## src/rtl/i2c_codec_responder_pkg.sv

```systemverilog
// Shared audio-codec definitions: responder FSM states, default bus address
// and the register indices of the codec control map.
package i2c_codec_responder_pkg;

  typedef enum logic [2:0] {
    ST_IDLE,
    ST_ADDR,
    ST_ADDR_ACK,
    ST_BYTE_HI,
    ST_ACK_HI,
    ST_BYTE_LO,
    ST_ACK_LO,
    ST_IGNORE
  } state_t;

  localparam logic [6:0] DEFAULT_DEV_ADDR = 7'h1A;

  localparam logic [3:0] REG_LEFT_IN  = 4'h0;
  localparam logic [3:0] REG_RIGHT_IN = 4'h1;
  localparam logic [3:0] REG_LEFT_HP  = 4'h2;
  localparam logic [3:0] REG_RIGHT_HP = 4'h3;
  localparam logic [3:0] REG_ANALOG   = 4'h4;
  localparam logic [3:0] REG_DIGITAL  = 4'h5;
  localparam logic [3:0] REG_POWER    = 4'h6;
  localparam logic [3:0] REG_FORMAT   = 4'h7;
  localparam logic [3:0] REG_SAMPLING = 4'h8;
  localparam logic [3:0] REG_ACTIVE   = 4'h9;
  localparam logic [3:0] REG_RESET    = 4'hF;

  // Address byte an initiator sends to write to a device at address a.
  function automatic logic [7:0] wr_addr_byte(input logic [6:0] a);
    return {a, 1'b0};
  endfunction

endpackage

```

## src/rtl/i2c_codec_responder_if.sv

```systemverilog
// Two-wire bus bundle: clock, resolved data line and the responder's pull-down.
// Valid/ready does not apply here; SDA may change only while SCL is low,
// except for START/STOP, and the responder only pulls SDA during ACK slots.
interface i2c_codec_responder_if;
  logic scl;
  logic sda;
  logic sda_oen;

  modport master (output scl, output sda, input sda_oen);
  modport slave  (input scl, input sda, output sda_oen);
endinterface

```

## src/rtl/i2c_line_sync.sv

```systemverilog
// Synchronises SCL and SDA into the i_clk domain and flags SCL edges and
// START/STOP conditions from the synchronised value and its previous sample.
module i2c_line_sync (
  input  logic                   i_clk,
  input  logic                   i_rst_n,
  i2c_codec_responder_if.slave   bus,
  output logic                   o_sda,
  output logic                   o_scl_rise,
  output logic                   o_scl_fall,
  output logic                   o_start,
  output logic                   o_stop
);

  logic [1:0] r_scl_ff;
  logic [1:0] r_sda_ff;
  logic       r_scl_prev;
  logic       r_sda_prev;
  logic [2:0] r_primed;
  logic       w_ok;

  always_ff @(posedge i_clk or negedge i_rst_n) begin
    if (!i_rst_n) begin
      r_scl_ff   <= 2'b11;
      r_sda_ff   <= 2'b11;
      r_scl_prev <= 1'b1;
      r_sda_prev <= 1'b1;
      r_primed   <= 3'b000;
    end else begin
      r_scl_ff   <= {r_scl_ff[0], bus.scl};
      r_sda_ff   <= {r_sda_ff[0], bus.sda};
      r_scl_prev <= r_scl_ff[1];
      r_sda_prev <= r_sda_ff[1];
      r_primed   <= {r_primed[1:0], 1'b1};
    end
  end

  // The reset value "bus idle" may disagree with the real lines; hold off
  // edge reporting until every stage carries a genuine sample.
  assign w_ok       = r_primed[2];
  assign o_sda      = r_sda_ff[1];
  assign o_scl_rise = w_ok &  r_scl_ff[1] & ~r_scl_prev;
  assign o_scl_fall = w_ok & ~r_scl_ff[1] &  r_scl_prev;
  assign o_start    = w_ok & r_scl_ff[1] & r_scl_prev & r_sda_prev & ~r_sda_ff[1];
  assign o_stop     = w_ok & r_scl_ff[1] & r_scl_prev & ~r_sda_prev & r_sda_ff[1];

endmodule

```

## src/rtl/i2c_codec_responder.sv

```systemverilog
// Write-only I2C responder for an audio codec: accepts two-byte register words
// (7-bit address, 9-bit data) and stores them in a small register file.
module i2c_codec_responder
  import i2c_codec_responder_pkg::*;
#(
  parameter logic [6:0] DEV_ADDR = DEFAULT_DEV_ADDR,
  parameter int         NUM_REGS = 16
) (
  input  logic       i_clk,
  input  logic       i_rst_n,
  input  logic       i_scl,
  input  logic       i_sda,
  output logic       o_sda_oen,
  output logic       o_reg_wr,
  output logic [6:0] o_reg_addr,
  output logic [8:0] o_reg_data,
  input  logic [3:0] i_rd_addr,
  output logic [8:0] o_rd_data,
  output logic       o_busy,
  output logic [7:0] o_wr_count
);

  i2c_codec_responder_if w_bus ();

  logic w_sda;
  logic w_scl_rise;
  logic w_scl_fall;
  logic w_start;
  logic w_stop;

  state_t     r_state;
  state_t     w_state_nxt;
  logic [2:0] r_bit_cnt;
  logic [2:0] w_bit_cnt_nxt;
  logic       r_byte_done;
  logic       w_byte_done_nxt;
  logic [7:0] r_shift;
  logic [7:0] w_shift_nxt;
  logic [7:0] r_hi;
  logic [7:0] w_hi_nxt;
  logic       r_sda_oen;
  logic       w_sda_oen_nxt;
  logic       r_busy;
  logic       w_busy_nxt;
  logic       w_wr_en;

  logic       r_reg_wr;
  logic [6:0] r_reg_addr;
  logic [8:0] r_reg_data;
  logic [7:0] r_wr_count;
  logic [3:0] w_wr_idx;
  logic [8:0] w_wr_data;
  logic [8:0] w_regs [16];

  assign w_bus.scl     = i_scl;
  assign w_bus.sda     = i_sda;
  assign w_bus.sda_oen = r_sda_oen;

  i2c_line_sync u_line_sync (
    .i_clk      (i_clk),
    .i_rst_n    (i_rst_n),
    .bus        (w_bus),
    .o_sda      (w_sda),
    .o_scl_rise (w_scl_rise),
    .o_scl_fall (w_scl_fall),
    .o_start    (w_start),
    .o_stop     (w_stop)
  );

  always_ff @(posedge i_clk or negedge i_rst_n) begin
    if (!i_rst_n) begin
      r_state <= ST_IDLE;
    end else begin
      r_state <= w_state_nxt;
    end
  end

  // Bus conditions take priority over whatever byte or ACK slot is in flight.
  always_comb begin
    w_state_nxt     = r_state;
    w_bit_cnt_nxt   = r_bit_cnt;
    w_byte_done_nxt = r_byte_done;
    w_shift_nxt     = r_shift;
    w_hi_nxt        = r_hi;
    w_sda_oen_nxt   = r_sda_oen;
    w_busy_nxt      = r_busy;
    w_wr_en         = 1'b0;
    if (w_start) begin
      w_state_nxt     = ST_ADDR;
      w_bit_cnt_nxt   = 3'd0;
      w_byte_done_nxt = 1'b0;
      w_sda_oen_nxt   = 1'b0;
      w_busy_nxt      = 1'b1;
    end else if (w_stop) begin
      w_state_nxt     = ST_IDLE;
      w_bit_cnt_nxt   = 3'd0;
      w_byte_done_nxt = 1'b0;
      w_sda_oen_nxt   = 1'b0;
      w_busy_nxt      = 1'b0;
    end else begin
      case (r_state)
        ST_ADDR, ST_BYTE_HI, ST_BYTE_LO: begin
          if (w_scl_rise && !r_byte_done) begin
            w_shift_nxt   = {r_shift[6:0], w_sda};
            w_bit_cnt_nxt = r_bit_cnt + 3'd1;
            if (r_bit_cnt == 3'd7) w_byte_done_nxt = 1'b1;
          end else if (w_scl_fall && r_byte_done) begin
            w_byte_done_nxt = 1'b0;
            w_bit_cnt_nxt   = 3'd0;
            case (r_state)
              ST_ADDR: begin
                if (r_shift == {DEV_ADDR, 1'b0}) begin
                  w_state_nxt   = ST_ADDR_ACK;
                  w_sda_oen_nxt = 1'b1;
                end else begin
                  w_state_nxt = ST_IGNORE;
                end
              end
              ST_BYTE_HI: begin
                w_hi_nxt      = r_shift;
                w_state_nxt   = ST_ACK_HI;
                w_sda_oen_nxt = 1'b1;
              end
              default: begin
                w_state_nxt   = ST_ACK_LO;
                w_sda_oen_nxt = 1'b1;
              end
            endcase
          end
        end
        ST_ADDR_ACK, ST_ACK_HI, ST_ACK_LO: begin
          if (w_scl_fall) begin
            w_sda_oen_nxt = 1'b0;
            case (r_state)
              ST_ADDR_ACK: w_state_nxt = ST_BYTE_HI;
              ST_ACK_HI:   w_state_nxt = ST_BYTE_LO;
              default: begin
                w_state_nxt = ST_IGNORE;
                w_wr_en     = 1'b1;
              end
            endcase
          end
        end
        default: ;
      endcase
    end
  end

  assign w_wr_idx  = r_hi[4:1];
  assign w_wr_data = {r_hi[0], r_shift};

  always_ff @(posedge i_clk or negedge i_rst_n) begin
    if (!i_rst_n) begin
      r_bit_cnt   <= 3'd0;
      r_byte_done <= 1'b0;
      r_shift     <= 8'd0;
      r_hi        <= 8'd0;
      r_sda_oen   <= 1'b0;
      r_busy      <= 1'b0;
      r_reg_wr    <= 1'b0;
      r_reg_addr  <= 7'd0;
      r_reg_data  <= 9'd0;
      r_wr_count  <= 8'd0;
    end else begin
      r_bit_cnt   <= w_bit_cnt_nxt;
      r_byte_done <= w_byte_done_nxt;
      r_shift     <= w_shift_nxt;
      r_hi        <= w_hi_nxt;
      r_sda_oen   <= w_sda_oen_nxt;
      r_busy      <= w_busy_nxt;
      r_reg_wr    <= w_wr_en;
      if (w_wr_en) begin
        r_reg_addr <= r_hi[7:1];
        r_reg_data <= w_wr_data;
        if (r_wr_count != 8'hFF) r_wr_count <= r_wr_count + 8'd1;
      end
    end
  end

  // Rows beyond NUM_REGS read as zero and ignore writes.
  for (genvar g = 0; g < 16; g++) begin : g_reg
    if (g < NUM_REGS) begin : g_row
      logic [8:0] r_row;
      always_ff @(posedge i_clk or negedge i_rst_n) begin
        if (!i_rst_n) begin
          r_row <= 9'd0;
        end else if (w_wr_en && (w_wr_idx == 4'(g))) begin
          r_row <= w_wr_data;
        end
      end
      assign w_regs[g] = r_row;
    end else begin : g_tie
      assign w_regs[g] = 9'd0;
    end
  end

  assign o_sda_oen  = w_bus.sda_oen;
  assign o_reg_wr   = r_reg_wr;
  assign o_reg_addr = r_reg_addr;
  assign o_reg_data = r_reg_data;
  assign o_rd_data  = w_regs[i_rd_addr];
  assign o_busy     = r_busy;
  assign o_wr_count = r_wr_count;

endmodule

```

## config.mk

```make
export PLATFORM = asap7
export DESIGN_NAME = i2c_codec_responder
export DESIGN_NICKNAME = d
export VERILOG_FILES = /design/src/rtl/i2c_codec_responder_pkg.sv /design/src/rtl/i2c_codec_responder_if.sv /design/src/rtl/i2c_line_sync.sv /design/src/rtl/i2c_codec_responder.sv
export SDC_FILE = /design/constraint.sdc
export NUM_CORES = 1
export LEC_CHECK = 0
export BUFFER_PORTS_ARGS = -buffer_cell BUFx2_ASAP7_75t_R
export CAP_MARGIN = 20
export CORE_UTILIZATION = 60
export CORNER = WC
export DETAILED_ROUTE_END_ITERATION = 8
export PLACE_DENSITY = 0.89
export SYNTH_ARGS = -nofsm -noshare
export SYNTH_HDL_FRONTEND = slang
export SYNTH_SLANG_ARGS = --single-unit
```

## constraint.sdc

```tcl
# times in ps, capacitances in fF
create_clock -name i_clk -period 820 [get_ports i_clk]
set_clock_uncertainty 20 [all_clocks]
set_input_delay 82 -clock i_clk [delete_from_list [all_inputs] [get_ports i_clk]]
set_output_delay 82 -clock i_clk [all_outputs]
set_load 2 [all_outputs]
```

### After elaboration in Yosys (flattened, before gate mapping)

Cells that the tools add are included.

* input port bits: 8
* output and inout bits: 36
* bits in registers: 203

* order comparisons: 1
* bitwise logic cells: 17
* equal/unequal tests: 29
* add/subtract/negate cells: 2
* muxes and demuxes: 38
* reductions and logical operators: 34

Operator list (count)
* binary-select mux 9 bit (select 4 bit): 1
* 2-to-1 mux 3 bit: 11
* equality test 4 bit (second input constant): 8
* 2-to-1 mux 1 bit: 20
* logical AND 1 bit: 18
* 2-to-1 mux 9 bit: 2
* one-hot mux 3 bit (2 select lines): 3
* equality test 4 x 3 -> 1 bit (second input constant): 4
* equality test 3 bit (second input constant): 4
* inequality test 4 x 2 -> 1 bit (second input constant): 3
* AND 1 bit: 9
* adder 8 x 1 -> 8 bit (second input constant): 1
* equality test 4 x 2 -> 1 bit (second input constant): 2
* equality test 8 x 6 -> 1 bit (second input constant): 1
* inequality test 8 bit (second input constant): 1
* AND reduction 4 bit: 2
* nonzero test 4 bit: 2
* NOT 1 bit: 7
* equality test 3 x 2 -> 1 bit (second input constant): 2
* AND reduction 6 bit: 1
* OR reduction 3 bit: 2
* >= comparator 5 bit (second input constant): 1
* inequality test 5 x 3 -> 1 bit (second input constant): 1
* NOT 4 -> 5 bit: 1
* 13 further kinds: 14

### Longest topological paths before layout

Gate-level depths: netlist of run 1.

* word-level depth: 9
* gate-level depth with buffers: 10

### Hierarchy

From an unflattened synthesis of run 1, not the netlist that was laid out.

* cells, all modules: 1064
* area total of the unflattened synthesis: 153.469 um^2

Modules (own cells, without submodules)
* i2c_codec_responder: cells each 1038, area each 148.906 um^2, instances 1
* i2c_line_sync: cells each 26, area each 4.564 um^2, instances 1

### Worst setup path before layout of run 1

Ideal clock, no wire load.

* kind: register to register
* from: reg u_line_sync.r_scl_prev
* to: reg g_reg[15].g_row.r_row[2]
* period minus slack after synthesis: 493.1 ps
* data required time: 765.6 ps
* buffers on the path: 2
* library setup time: 34.4 ps
* cell stages (with the launch flop): 8
* path slack: 326.9 ps
* arrival: 438.7 ps
* cells stage by stage: DFFASRHQNx1 OR2x2 OR5x1 BUFx6f OR5x1 BUFx3 NAND2x1 OA21x2

* longest elaborated chain between the ends: 6

Ends and longest elaborated chain
* from (decl): RTL line i2c_line_sync.sv:16 `logic r_scl_prev;`
* from (signal assigned): RTL line i2c_line_sync.sv:31 `r_scl_prev <= r_scl_ff[1];`
* AND 1 bit, on equally long branches: RTL line i2c_line_sync.sv:42, i2c_line_sync.sv:43, i2c_line_sync.sv:44
* 2-to-1 mux 1 bit or AND 1 bit (tied branches): RTL line i2c_codec_responder.sv:132, i2c_line_sync.sv:44
* 2-to-1 mux 1 bit or AND 1 bit (tied branches): RTL line i2c_codec_responder.sv:101, i2c_line_sync.sv:44
* 2-to-1 mux 1 bit: RTL line i2c_codec_responder.sv:94 `end else if (w_stop) begin`
* 2-to-1 mux 1 bit (*): RTL line i2c_codec_responder.sv:88 `if (w_start) begin`
* logical AND 1 bit (*): RTL line i2c_codec_responder.sv:187 `end else if (w_wr_en && (w_wr_idx == 4'(g))) begin`
* to (signal assigned): RTL line i2c_codec_responder.sv:188 `r_row <= w_wr_data;`
* to (decl): RTL line i2c_codec_responder.sv:183 `logic [8:0] r_row;`

Mark *: on every way between the ends. The rest lies on a longest branch, timed or not.
A chain may end at the register's enable or synchronous reset.

### Worst setup path after layout of run 1

* from: reg u_line_sync.r_primed[2]
* to: reg g_reg[0].g_row.r_row[3]

* longest elaborated chain between the ends: 7

Ends and longest elaborated chain
* from (decl): RTL line i2c_line_sync.sv:18 `logic [2:0] r_primed;`
* from (signal assigned): RTL line i2c_line_sync.sv:33 `r_primed <= {r_primed[1:0], 1'b1};`
* AND 1 bit, on equally long branches (2 in series): RTL line i2c_line_sync.sv:42, i2c_line_sync.sv:43, i2c_line_sync.sv:44
* 2-to-1 mux 1 bit or AND 1 bit (tied branches): RTL line i2c_codec_responder.sv:132, i2c_line_sync.sv:44
* 2-to-1 mux 1 bit or AND 1 bit (tied branches): RTL line i2c_codec_responder.sv:101, i2c_line_sync.sv:44
* 2-to-1 mux 1 bit: RTL line i2c_codec_responder.sv:94
* 2-to-1 mux 1 bit (*): RTL line i2c_codec_responder.sv:88
* logical AND 1 bit (*): RTL line i2c_codec_responder.sv:187
* to (signal assigned): RTL line i2c_codec_responder.sv:188
* to (decl): RTL line i2c_codec_responder.sv:183

Marks and branches as above.

==> results of run 1 <==
[critical path: cells and delay by family, from the launching register on]
family                 cells  cell delay, ps
AND/OR/NAND/NOR            3             339
flip-flops                 1             114
AO/OA/AOI/OAI              1              69
buffers and inverters      1              65
[layer usage]
| metal | wire [µm] | track usage, % |
|---|---|---|
| M7 | 0 | 0 |
| M6 | 3 | 0 |
| M5 | 63 | 1.84 |
| M4 | 430 | 2.81 |
| M3 | 1520 | 23.2 |
| M2 | 994 | 27.8 |
[worst paths after layout]
kind	slack, ps	cells after the start	start	to
worst min-delay path	22	5	i_rst_n	u_line_sync.r_scl_ff[1]
worst max-delay path	148	5	u_line_sync.r_primed[2]	g_reg[0].g_row.r_row[3]
max in group asynchronous	638	5	i_rst_n	u_line_sync.r_sda_prev
min in group i_clk	25	5	i_scl	u_line_sync.r_scl_ff[0]
worst min register to register	37	1	u_line_sync.r_sda_ff[0]	u_line_sync.r_sda_ff[1]
worst max register to register	148	5	u_line_sync.r_primed[2]	g_reg[0].g_row.r_row[3]
[power by group]
group          internal, mW  switching (mW)  leakage [nW]
sequential            0.185          0.0149           397
clock                 0.128          0.0804           133
combinational        0.0583          0.0975          1390
total                 0.372           0.193          1920
[synth_stat cells, types with 2 or more instances]
cell type	instances	area, µm²
DFFASRHQNx1_ASAP7_75t_R	203	77.0
NAND2x1_ASAP7_75t_R	155	13.6
INVx1_ASAP7_75t_R	112	4.90
AND2x2_ASAP7_75t_R	100	8.75
OA21x2_ASAP7_75t_R	100	10.2
AOI21x1_ASAP7_75t_R	92	10.7
OA211x2_ASAP7_75t_R	64	7.46
BUFx2_ASAP7_75t_R	51	3.72
OR3x1_ASAP7_75t_R	34	2.97
AO21x1_ASAP7_75t_R	25	2.19
AND3x1_ASAP7_75t_R	24	2.10
OR2x2_ASAP7_75t_R	16	1.40
NOR2x1_ASAP7_75t_R	14	1.22
OAI21x1_ASAP7_75t_R	13	1.52
BUFx3_ASAP7_75t_R	11	0.962
BUFx6f_ASAP7_75t_R	11	1.60
OR5x1_ASAP7_75t_R	6	0.700
NAND2x2_ASAP7_75t_R	5	0.729
OR4x2_ASAP7_75t_R	4	0.467
AND3x4_ASAP7_75t_R	3	0.612
AND4x2_ASAP7_75t_R	3	0.350
XNOR2x1_ASAP7_75t_R	3	0.525
XNOR2x2_ASAP7_75t_R	3	0.481
AND4x1_ASAP7_75t_R	2	0.204
BUFx12f_ASAP7_75t_R	2	0.525
OA22x2_ASAP7_75t_R	2	0.292
OR4x1_ASAP7_75t_R	2	0.204
[kinds of logic after synthesis]
kind of cell / share of synthesized area [%]
XOR/XNOR: 0.643
flip-flops: 49.2
other: 0.0280
AO/OA/AOI/OAI: 21.1
AND/OR/NAND/NOR: 21.3
buffers and inverters: 7.73
[sequential cells by signal (all words and copies together), names as in the netlist]
register / flops
r_byte_done: 1
o_busy: 1
u_line_sync.r_primed: 3
u_line_sync.r_sda_prev: 1
o_sda_oen: 1
r_shift: 8
r_hi: 8
o_wr_count: 8
u_line_sync.r_scl_ff: 2
u_line_sync.r_sda_ff: 2
r_state: 3
u_line_sync.r_scl_prev: 1
o_reg_addr: 7
o_reg_wr: 1
r_bit_cnt: 3
o_reg_data: 9
g.g_row.r_row: 144
[repair_timing]
item / 4_1_cts / 5_1_grt
hold buffers: 13 / 0
endpoints found under the hold margin: 83 / 0
setup buffers: 0 / 0
[layout make-up]
class	count	area [µm²]
clock buffer	45	7.09
tie	204	8.92
multi-input combinational	675	67.4
sequential	203	77.0
clock inverter	1	0.0875
tap	118	3.44
timing repair buffer	72	5.58
inverter	115	5.18
fill	1234	81.7
[cell usage in the layout, fill, tap and decap left out, types with 3 or more instances in the layout]
cell type	n
OR3x1_ASAP7_75t_R	34
AOI21x1_ASAP7_75t_R	92
AND3x1_ASAP7_75t_R	24
OA211x2_ASAP7_75t_R	64
BUFx10_ASAP7_75t_R	5
BUFx3_ASAP7_75t_R	4
AND2x2_ASAP7_75t_R	100
NAND2x2_ASAP7_75t_R	5
INVx1_ASAP7_75t_R	112
BUFx8_ASAP7_75t_R	32
NAND2x1_ASAP7_75t_R	155
XNOR2x1_ASAP7_75t_R	3
OA21x2_ASAP7_75t_R	100
AO21x1_ASAP7_75t_R	25
XNOR2x2_ASAP7_75t_R	3
OR2x2_ASAP7_75t_R	16
OR4x2_ASAP7_75t_R	4
OAI21x1_ASAP7_75t_R	13
NOR2x1_ASAP7_75t_R	14
AND3x4_ASAP7_75t_R	3
BUFx2_ASAP7_75t_R	71
TIEHIx1_ASAP7_75t_R	204
AND4x2_ASAP7_75t_R	3
BUFx4_ASAP7_75t_R	4
DFFASRHQNx1_ASAP7_75t_R	203
OR5x1_ASAP7_75t_R	6
==> metrics.txt, run 1 <==
Warnings, synthesis=1; element type at the critical path end=flop; count of unique library cells instantiated by Yosys=37; GRT Residual Overflow=0; final non-filler cell area=175 µm²; Port Buffers=43; top_reg_cell synth=DFFASRHQNx1_ASAP7_75t_R; aggregate routed wire length=3.01 mm; max-slew headroom at the worst pin=18.7%; post-layout min period=672 ps; die span in x=18.1 µm; area of the core=between 200 and 300 µm²; Mean Syn Cell Area=between 0.1 and 0.15 µm²; Max Transition Viols Final=0; slowest stage delay, CP=162 ps; actual transition at the worst max-transition pin=approximately 260 ps; maximum fanout count along the critical path=53; Max Root-Sink Buffers=3; Req. time, crit path=roughly 900 ps; RSZ-0062 raised after global routing=no; pin count of the biggest net entering global routing=78; fraction of the yosys area taken by sequential cells=49.2%; synthesized flop and latch total=203; final hold slack=21.6 ps; post-detailed-placement half-perimeter wirelength=around 2.0 mm; first-pass GRT wire length=slightly below 5 mm; antenna-violating nets left=0; CTS Buf Count=26; ordered cell list for the critical path=OR2x2 > OR5x1 > INVx8 > AND4x1 > OA21x2; count of non-filler cells in the finished layout=1433; CTS HTree Levels=1; Post-Synthesis Cell Area=156 µm²; Site Rows=59; Initial Util=61.0%; number of placed instances with taps included=1374; power density of the placed cells=3240 nW/µm²; period utilization=81.9%; count of TritonRoute iterations in the first routing pass=4; status=finished clean; number of max-capacitance violations reported=0; share of post-route cells with drive strength above 1=32.0%; Die ar.=329 µm²; initial detailed-routing violation count=298; growth of design area from synthesis to finish=11.6%; Max Clk Rate=around 1500 MHz; setup slack of the critical path after layout=between 100 and 150 ps; worst supply voltage drop on vdd=0.00180 V; sort of element at the start of the critical path=flop; Avg Vias per Cell=between 7 and 8; kind of critical path=reg2reg; global-route total usage across every layer=11.3%; ant diodes=0; Setup WS pre-CTS=164 ps; Hold Fails Final Rpt=0; proportion of synthesized flip-flops having asynchronous set or reset=100%; total I/O pin count=44; Clock Latency Late Sink=144 ps; clock input transition at the sequential cells of the worst setup and hold paths=23 ps; TritonCTS clock tree=done; root buffer cell=BUFx4_ASAP7_75t_R; Final Net Count=1305; synthesized instance count=1070; count of endpoints failing setup in the final report=0; number of global-route vias before repair=between 9000 and 10000; weighted congestion at the end of routability-driven global placement=between 0.5 and 0.6; total power=0.566 mW; arrival time at the worst endpoint=757 ps; post-DR wirelength/cell=2.10 µm; final setup TNS=0 ps; final routed DRC violation total=0; kind of path behind the tightest hold check=in2async; slowest stage cell, crit path=AND4x1_ASAP7_75t_R; Area after DPL=between 150 and 200 µm²; post-layout utilization of the core=68.1%; static leakage=about 1900 nW; Sinks on Clock Net=around 200; detailed-route via count=10280; vertical die dimension=18.1 µm
(Power assumes the default switching activity.)
==> run 2, diff against run 1 <==
- ABC_AREA: unset -> 1
- clock period: 820 -> 640 ps (I/O delays scaled with it)
==> run 2 against run 1 <==
Compared with the run above:
- clock power rose by 25%
- flip-flop and latch count did not move
- synthesized area rose by 1.4%
- setup slack got worse by 61 ps
- sequential power rose by 6%
- power rose by 11%
- critical path type is now in2out
==> metrics.txt, run 2 <==
max FFs per register=144 (unchanged); CTS Buf Count=26 (unchanged); initial detailed-routing violation count=338 (+13%); Port Buffers=43 (unchanged); Area contributors post-synth=DFFASRHQNx1_ASAP7_75t_R (49%), OAI21x1_ASAP7_75t_R (15%), AO21x1_ASAP7_75t_R (15%); count of TritonRoute iterations in the first routing pass=6 (+2); kind of path behind the tightest hold check=in2reg; Site Rows=59 (unchanged); TritonCTS clock tree=done; fraction of the yosys area taken by sequential cells=48.5% (-0.66 points); Final Net Count=1334 (+2.2%); post-detailed-placement half-perimeter wirelength=2.21 mm (+12%); Clock Latency Late Sink=143 ps (about the same); arrival time at the worst endpoint=469 ps (-288 ps); static leakage=1810 nW (-5.9%); count of unique library cells instantiated by Yosys=26 (-30%); fill count=1258 (+1.9%); first-pass GRT wire length=5.23 mm (+8.0%); Warnings, synthesis=1 (unchanged); worst supply voltage drop on vdd=0.00276 V (+53%); share of post-route cells with drive strength above 1=15.9% (-16 points); post-layout utilization of the core=69.2% (+1.1 points); root buffer cell=BUFx4_ASAP7_75t_R; Mean Syn Cell Area=0.145 µm² (-0.58%); weighted congestion at the end of routability-driven global placement=0.616 (+3.7%); highest-count cells in the layout ignoring fill and taps=AO21x1_ASAP7_75t_R (273), OAI21x1_ASAP7_75t_R (209), TIEHIx1_ASAP7_75t_R (204), DFFASRHQNx1_ASAP7_75t_R (203), INVx1_ASAP7_75t_R (101); number of global-route vias before repair=9802 (+5.1%); vertical die dimension=18.3 µm (+0.61%); global-route total usage across every layer=11.8% (+0.50 points); area share of the largest cell type after synthesis=48.5% (-0.66 points); count of non-filler cells in the finished layout=1461 (+2.0%); total power=0.630 mW (+11%); proportion of synthesized flip-flops having asynchronous set or reset=100% (unchanged); number of buffers inserted by hold repair at cts=11 (-2); Max Clk Rate=between 1500 and 2000 MHz; leading cell type in the layout, fill and taps excluded=AO21x1_ASAP7_75t_R; Hold Fails Final Rpt=0 (unchanged); Post-Synthesis Cell Area=159 µm² (+1.4%); aggregate routed wire length=3.32 mm (+10%); number of placed instances with taps included=1404 (+2.2%); detailed-route via count=11048 (+7.5%); maximum fanout count along the critical path=38 (-28%); number of max-capacitance violations reported=0 (unchanged); setup slack of the critical path after layout=87.3 ps (-61.2 ps); period utilization=a little under nine tenths; synthesized instance count=1091 (+2.0%); Post-synth top cells=AO21x1_ASAP7_75t_R (273), OAI21x1_ASAP7_75t_R (209), DFFASRHQNx1_ASAP7_75t_R (203), INVx1_ASAP7_75t_R (103), BUFx2_ASAP7_75t_R (64); ant diodes=0 (unchanged); antenna-violating nets left=0 (unchanged); Max Root-Sink Buffers=3 (unchanged); top_reg_cell synth=DFFASRHQNx1_ASAP7_75t_R; Sinks on Clock Net=203 (unchanged); count of buffers added by post-CTS timing repair for setup=0 (unchanged); growth of design area from synthesis to finish=12.6%; power density of the placed cells=3530 nW/µm² (+8.8%); Largest Register=g.g_row.r_row; Req. time, crit path=556 ps (-349 ps); RSZ-0062 raised after global routing=no; count of endpoints failing setup in the final report=0 (unchanged); element type at the critical path end=output port; synthesized flop and latch total=203 (unchanged); die span in x=18.3 µm (+0.61%); post-layout min period=553 ps; GRT Residual Overflow=0 (unchanged); area of the core=258 µm² (+0.67%); total I/O pin count=44 (unchanged); Setup WS pre-CTS=92.0 ps (-71.6 ps); kind of critical path=in2out; Die ar.=333 µm² (+1.2%); CTS HTree Levels=1 (unchanged); max-slew headroom at the worst pin=26.5% (+7.8 points); actual transition at the worst max-transition pin=235 ps (-25.1 ps); Initial Util=61.5% (+0.42 points); Synth area leader=DFFASRHQNx1_ASAP7_75t_R; final setup TNS=0 ps (unchanged); sort of element at the start of the critical path=input port; clock input transition at the sequential cells of the worst setup and hold paths=21 ps (about the same); status=finished clean; final routed DRC violation total=0 (unchanged); Avg Vias per Cell=7.56 (+5.4%); pin count of the biggest net entering global routing=74 (-5.1%); post-DR wirelength/cell=2.27 µm (+7.9%); most frequent cell after synthesis=AO21x1_ASAP7_75t_R; Max Transition Viols Final=0 (unchanged)
run 2: cell types whose count changed in the layout (fill, tap and decap cells not counted), sizes merged, moves of 16 or more:
cell | before | now
AO21 | 25 | 273
OA21 | 100 | 24
NAND2 | 160 | 68
AOI21 | 92 | 21
OAI21 | 13 | 209
NOR2 | 14 | 50
OR3 | 34 | 4
OR2 | 16 | 0
OA211 | 64 | 0
AND3 | 27 | 11
AND2 | 100 | 25
run 2: power breakdown:
part | internal [mW] | total [mW] | leakage, nW | switching, mW
Sequential | 0.196 | 0.213 | 377 | 0.0167
Combinational | 0.0539 | 0.156 | 1300 | 0.101
Clock | 0.157 | 0.261 | 128 | 0.104
Total | 0.406 | 0.630 | 1810 | 0.222
run 2: worst paths after layout:
kind,cells after the start,slack [ps],from,to
max,8,87,i_rd_addr[1],o_rd_data[5]
min,5,8,i_sda,u_line_sync.r_sda_ff[0]
max reg2reg,7,92,u_line_sync.r_primed[2],o_wr_count[1]
min reg2reg,1,44,u_line_sync.r_sda_ff[0],u_line_sync.r_sda_ff[1]
max in group asynchronous,5,439,i_rst_n,u_line_sync.r_scl_ff[0]
min in group asynchronous,5,12,i_rst_n,g_reg[13].g_row.r_row[7]
run 2: per-stage QoR:
step,area [µm²],hold WS (ps)
after floorplan,168,1.16
after global placement,171,47.4
after detailed placement,171,48.8
after CTS,179,1.22
after global routing,179,0.202
final,179,8.43
run 2: kinds of logic after synthesis:
| logic type | share of synthesized area [%] |
|---|---|
| compound gates | 33.5 |
| other cells | 0.0276 |
| flops | 48.5 |
| buf+inv | 6.89 |
| xor+xnor | 0.809 |
| simple gates | 10.2 |
run 2: critical path, stage by stage:
cell,delay [ps]
BUFx2_ASAP7_75t_R,68
INVx2_ASAP7_75t_R,117
AO21x1_ASAP7_75t_R,57
AO21x1_ASAP7_75t_R,37
AOI21x1_ASAP7_75t_R,22
OAI21x1_ASAP7_75t_R,28
NAND2x1_ASAP7_75t_R,28
BUFx2_ASAP7_75t_R,36
run 2: area by class of cell:
type / count / area [µm²] / area share, %
clock inverters: 2 / 0.160 / 0.0898
flip-flops and latches: 203 / 77.0 / 43.1
clock buffers: 43 / 6.74 / 3.77
multi-input cells: 700 / 70.7 / 39.6
tie cells: 204 / 8.92 / 5.00
well taps: 118 / 3.44 / 1.93
inverters: 107 / 4.81 / 2.69
repair buffers: 84 / 6.85 / 3.84
run 2: routing by layer:
metal,vias up,wire length [µm],global-route usage [%]
M5,0,60,1.84
M7,-,0,0
M3,963,1680,24.1
M6,0,0,0
M1,3915,-,-
M2,6106,1070,29.3
M4,64,506,2.62
==> run 3, diff against run 2 <==
- ABC_AREA: 1 -> unset
==> run 3 against run 2 <==
Compared with the run above:
- die area fell by 1.2%
- clock power fell by 9.6%
- fmax fell by 7.9%
- combinational power rose by 31%
- power rose by 10%
- global-route usage fell by 0.57 points
- first-iteration DRC count fell by 16%
- highest routed layer is now M6
==> metrics.txt, run 3 (same netlist as run 1, synthesis figures left out) <==
status=finished clean; area of the core=256 µm² (-0.67%); arrival time at the worst endpoint=686 ps (+217 ps); first-pass GRT wire length=4.81 mm (-8.1%); Req. time, crit path=725 ps (+169 ps); RSZ-0062 raised after global routing=no; aggregate routed wire length=3.03 mm (-8.6%); final routed DRC violation total=0 (unchanged); leading cell type in the layout, fill and taps excluded=TIEHIx1_ASAP7_75t_R; FF-to-FF Start=u_line_sync.r_scl_prev; kind of path behind the tightest hold check=in2async; count of TritonRoute iterations in the first routing pass=4 (-2); max FFs per register=144 (unchanged); maximum fanout count along the critical path=34 (-11%); highest-count cells in the layout ignoring fill and taps=TIEHIx1_ASAP7_75t_R (204), DFFASRHQNx1_ASAP7_75t_R (203), NAND2x1_ASAP7_75t_R (155), INVx1_ASAP7_75t_R (112); switching power=0.245 mW (+11%); sort of element at the start of the critical path=flop; clock input transition at the sequential cells of the worst setup and hold paths=23 ps (about the same); Area after DPL=167 µm² (-1.9%); initial detailed-routing violation count=284 (-16%); ant diodes=0 (unchanged); Internal=0.448 mW (+10%); Sinks on Clock Net=203 (unchanged); growth of design area from synthesis to finish=11.5%; kind of critical path=reg2reg; Max Transition Viols Final=0 (unchanged); total I/O pin count=44 (unchanged); Gate power share=29.4% (+4.6 points); capturing point of the worst reg2reg path=g_reg[2].g_row.r_row[4]; Clock Latency Late Sink=139 ps (-3 ps); Initial Util=61.0% (-0.42 points); fill count=1227 (-2.5%); actual transition at the worst max-transition pin=213 ps (-21.8 ps); Hold Fails Final Rpt=0 (unchanged); detailed-route via count=10519 (-4.8%); Final Net Count=1314 (-1.5%); element type at the critical path end=flop; Site Rows=59 (unchanged); Critical Path Sink=g_reg[2].g_row.r_row[4]; global-route total usage across every layer=11.2% (-0.57 points); number of global-route vias before repair=9263 (-5.5%); Critical path origin=u_line_sync.r_scl_prev; final setup TNS=0 ps (unchanged); post-layout min period=600 ps (+47.5 ps); worst supply voltage drop on vdd=0.00242 V (-12%); Max Root-Sink Buffers=3 (unchanged); number of cells on the worst reg-to-reg path=5 (-2); max-slew headroom at the worst pin=33.3% (+6.8 points); Max Clk Rate=1670 MHz (-7.9%); Clk pwr share=34.0% (-7.4 points); TritonCTS clock tree=done; worst setup slack for register-to-register paths=40 ps (-53 ps); die span in x=18.1 µm (-0.60%); antenna-violating nets left=0 (unchanged); switch share=35.3% (+0.051 points); power density of the placed cells=3990 nW/µm² (+13%); period utilization=93.8% (+7.4 points); Largest Register=g.g_row.r_row; final non-filler cell area=174 µm² (-2.3%); post-DR wirelength/cell=2.11 µm (-7.0%); share of post-route cells with drive strength above 1=32.2% (+16 points); number of placed instances with taps included=1386 (-1.3%); weighted congestion at the end of routability-driven global placement=0.596 (-3.3%); CTS Buf Count=25 (-3.8%); post-detailed-placement half-perimeter wirelength=2.01 mm (-9.1%); Die ar.=329 µm² (-1.2%); sequential share of power=36.7% (+2.9 points); CTS HTree Levels=1 (unchanged); GRT Residual Overflow=0 (unchanged); count of non-filler cells in the finished layout=1437 (-1.6%); root buffer cell=BUFx4_ASAP7_75t_R; pin count of the biggest net entering global routing=89 (+20%); number of max-capacitance violations reported=0 (unchanged); total power=0.696 mW (+10%); static leakage=1920 nW (+6.2%); Avg Vias per Cell=7.32 (-3.2%); count of endpoints failing setup in the final report=0 (unchanged); Port Buffers=43 (unchanged); vertical die dimension=18.1 µm (-0.60%)
-- run 3: cell types whose count changed in the layout (fill, tap and decap cells not counted), moves of 71 or more --
cell                 before  now
AOI21x1_ASAP7_75t_R      21   92
NAND2x1_ASAP7_75t_R      49  155
AND2x2_ASAP7_75t_R       25  100
OA21x2_ASAP7_75t_R       24  100
AO21x1_ASAP7_75t_R      273   25
OAI21x1_ASAP7_75t_R     209   13
-- run 3: worst min path at each step --
stage                                  from                 endpoint  slack (ps)  depth (start not counted)
CTS                                   i_scl  u_line_sync.r_scl_ff[0]           7                          5
global placement    u_line_sync.r_scl_ff[0]  u_line_sync.r_scl_ff[1]          48                          1
detailed placement  u_line_sync.r_sda_ff[0]  u_line_sync.r_sda_ff[1]          49                          1
finish                              i_rst_n            o_wr_count[3]          12                          4
global route                          i_scl  u_line_sync.r_scl_ff[0]           4                          5
floorplan                           i_rst_n  u_line_sync.r_scl_ff[0]           1                          0
-- run 3: power groups by stage --
stage | Combinational, mW | Sequential [mW] | Clock, mW
detailed placement | 0.202 | 0.259 | 0
global route | 0.214 | 0.257 | 0.247
finish | 0.204 | 0.255 | 0.236
CTS | 0.203 | 0.255 | 0.236
floorplan | 0.157 | 0.257 | 0
global placement | 0.200 | 0.258 | 0
-- run 3: final cells by class --
class | count | area, µm² | share of cell area (%)
Timing Repair Buffer | 82 | 6.50 | 3.73
Inverter | 115 | 5.18 | 2.97
Clock inverter | 1 | 0.102 | 0.0585
Sequential cell | 203 | 77.0 | 44.1
Tie cell | 204 | 8.92 | 5.12
Clock buffer | 39 | 5.92 | 3.39
Multi-Input combinational cell | 675 | 67.4 | 38.6
Tap cell | 118 | 3.44 | 1.97
-- run 3: worst max-delay path, cell delays in order (launching register included) --
cell	delay, ps
DFFASRHQNx1_ASAP7_75t_R	114
OR2x2_ASAP7_75t_R	51
OR5x1_ASAP7_75t_R	115
INVx8_ASAP7_75t_R	55
AND3x1_ASAP7_75t_R	138
OA21x2_ASAP7_75t_R	66
-- run 3: repair_timing --
action,in CTS,in global routing
hold buffers,11,0
setup endpoints to repair,0,0
setup buffers,0,0
endpoints found under the hold margin,90,0
-- run 3: metrics by stage --
stage,utilization [%],worst slack (ps),hold WS (ps)
after floorplan,-,147,1.16
after global placement,65.3,61.7,47.9
after detailed placement,65.3,54.1,48.8
after CTS,68.0,46.5,6.64
after global routing,68.0,28.9,3.78
final,68.0,39.8,12.3
-- run 3: routing by layer --
layer	up-vias	routed length (µm)	track usage (%)
M7	-	0	0
M6	0	2	0
M5	2	65	1.69
M4	69	431	2.08
M3	833	1530	23.5
M2	5848	1000	27.9
M1	3767	-	-
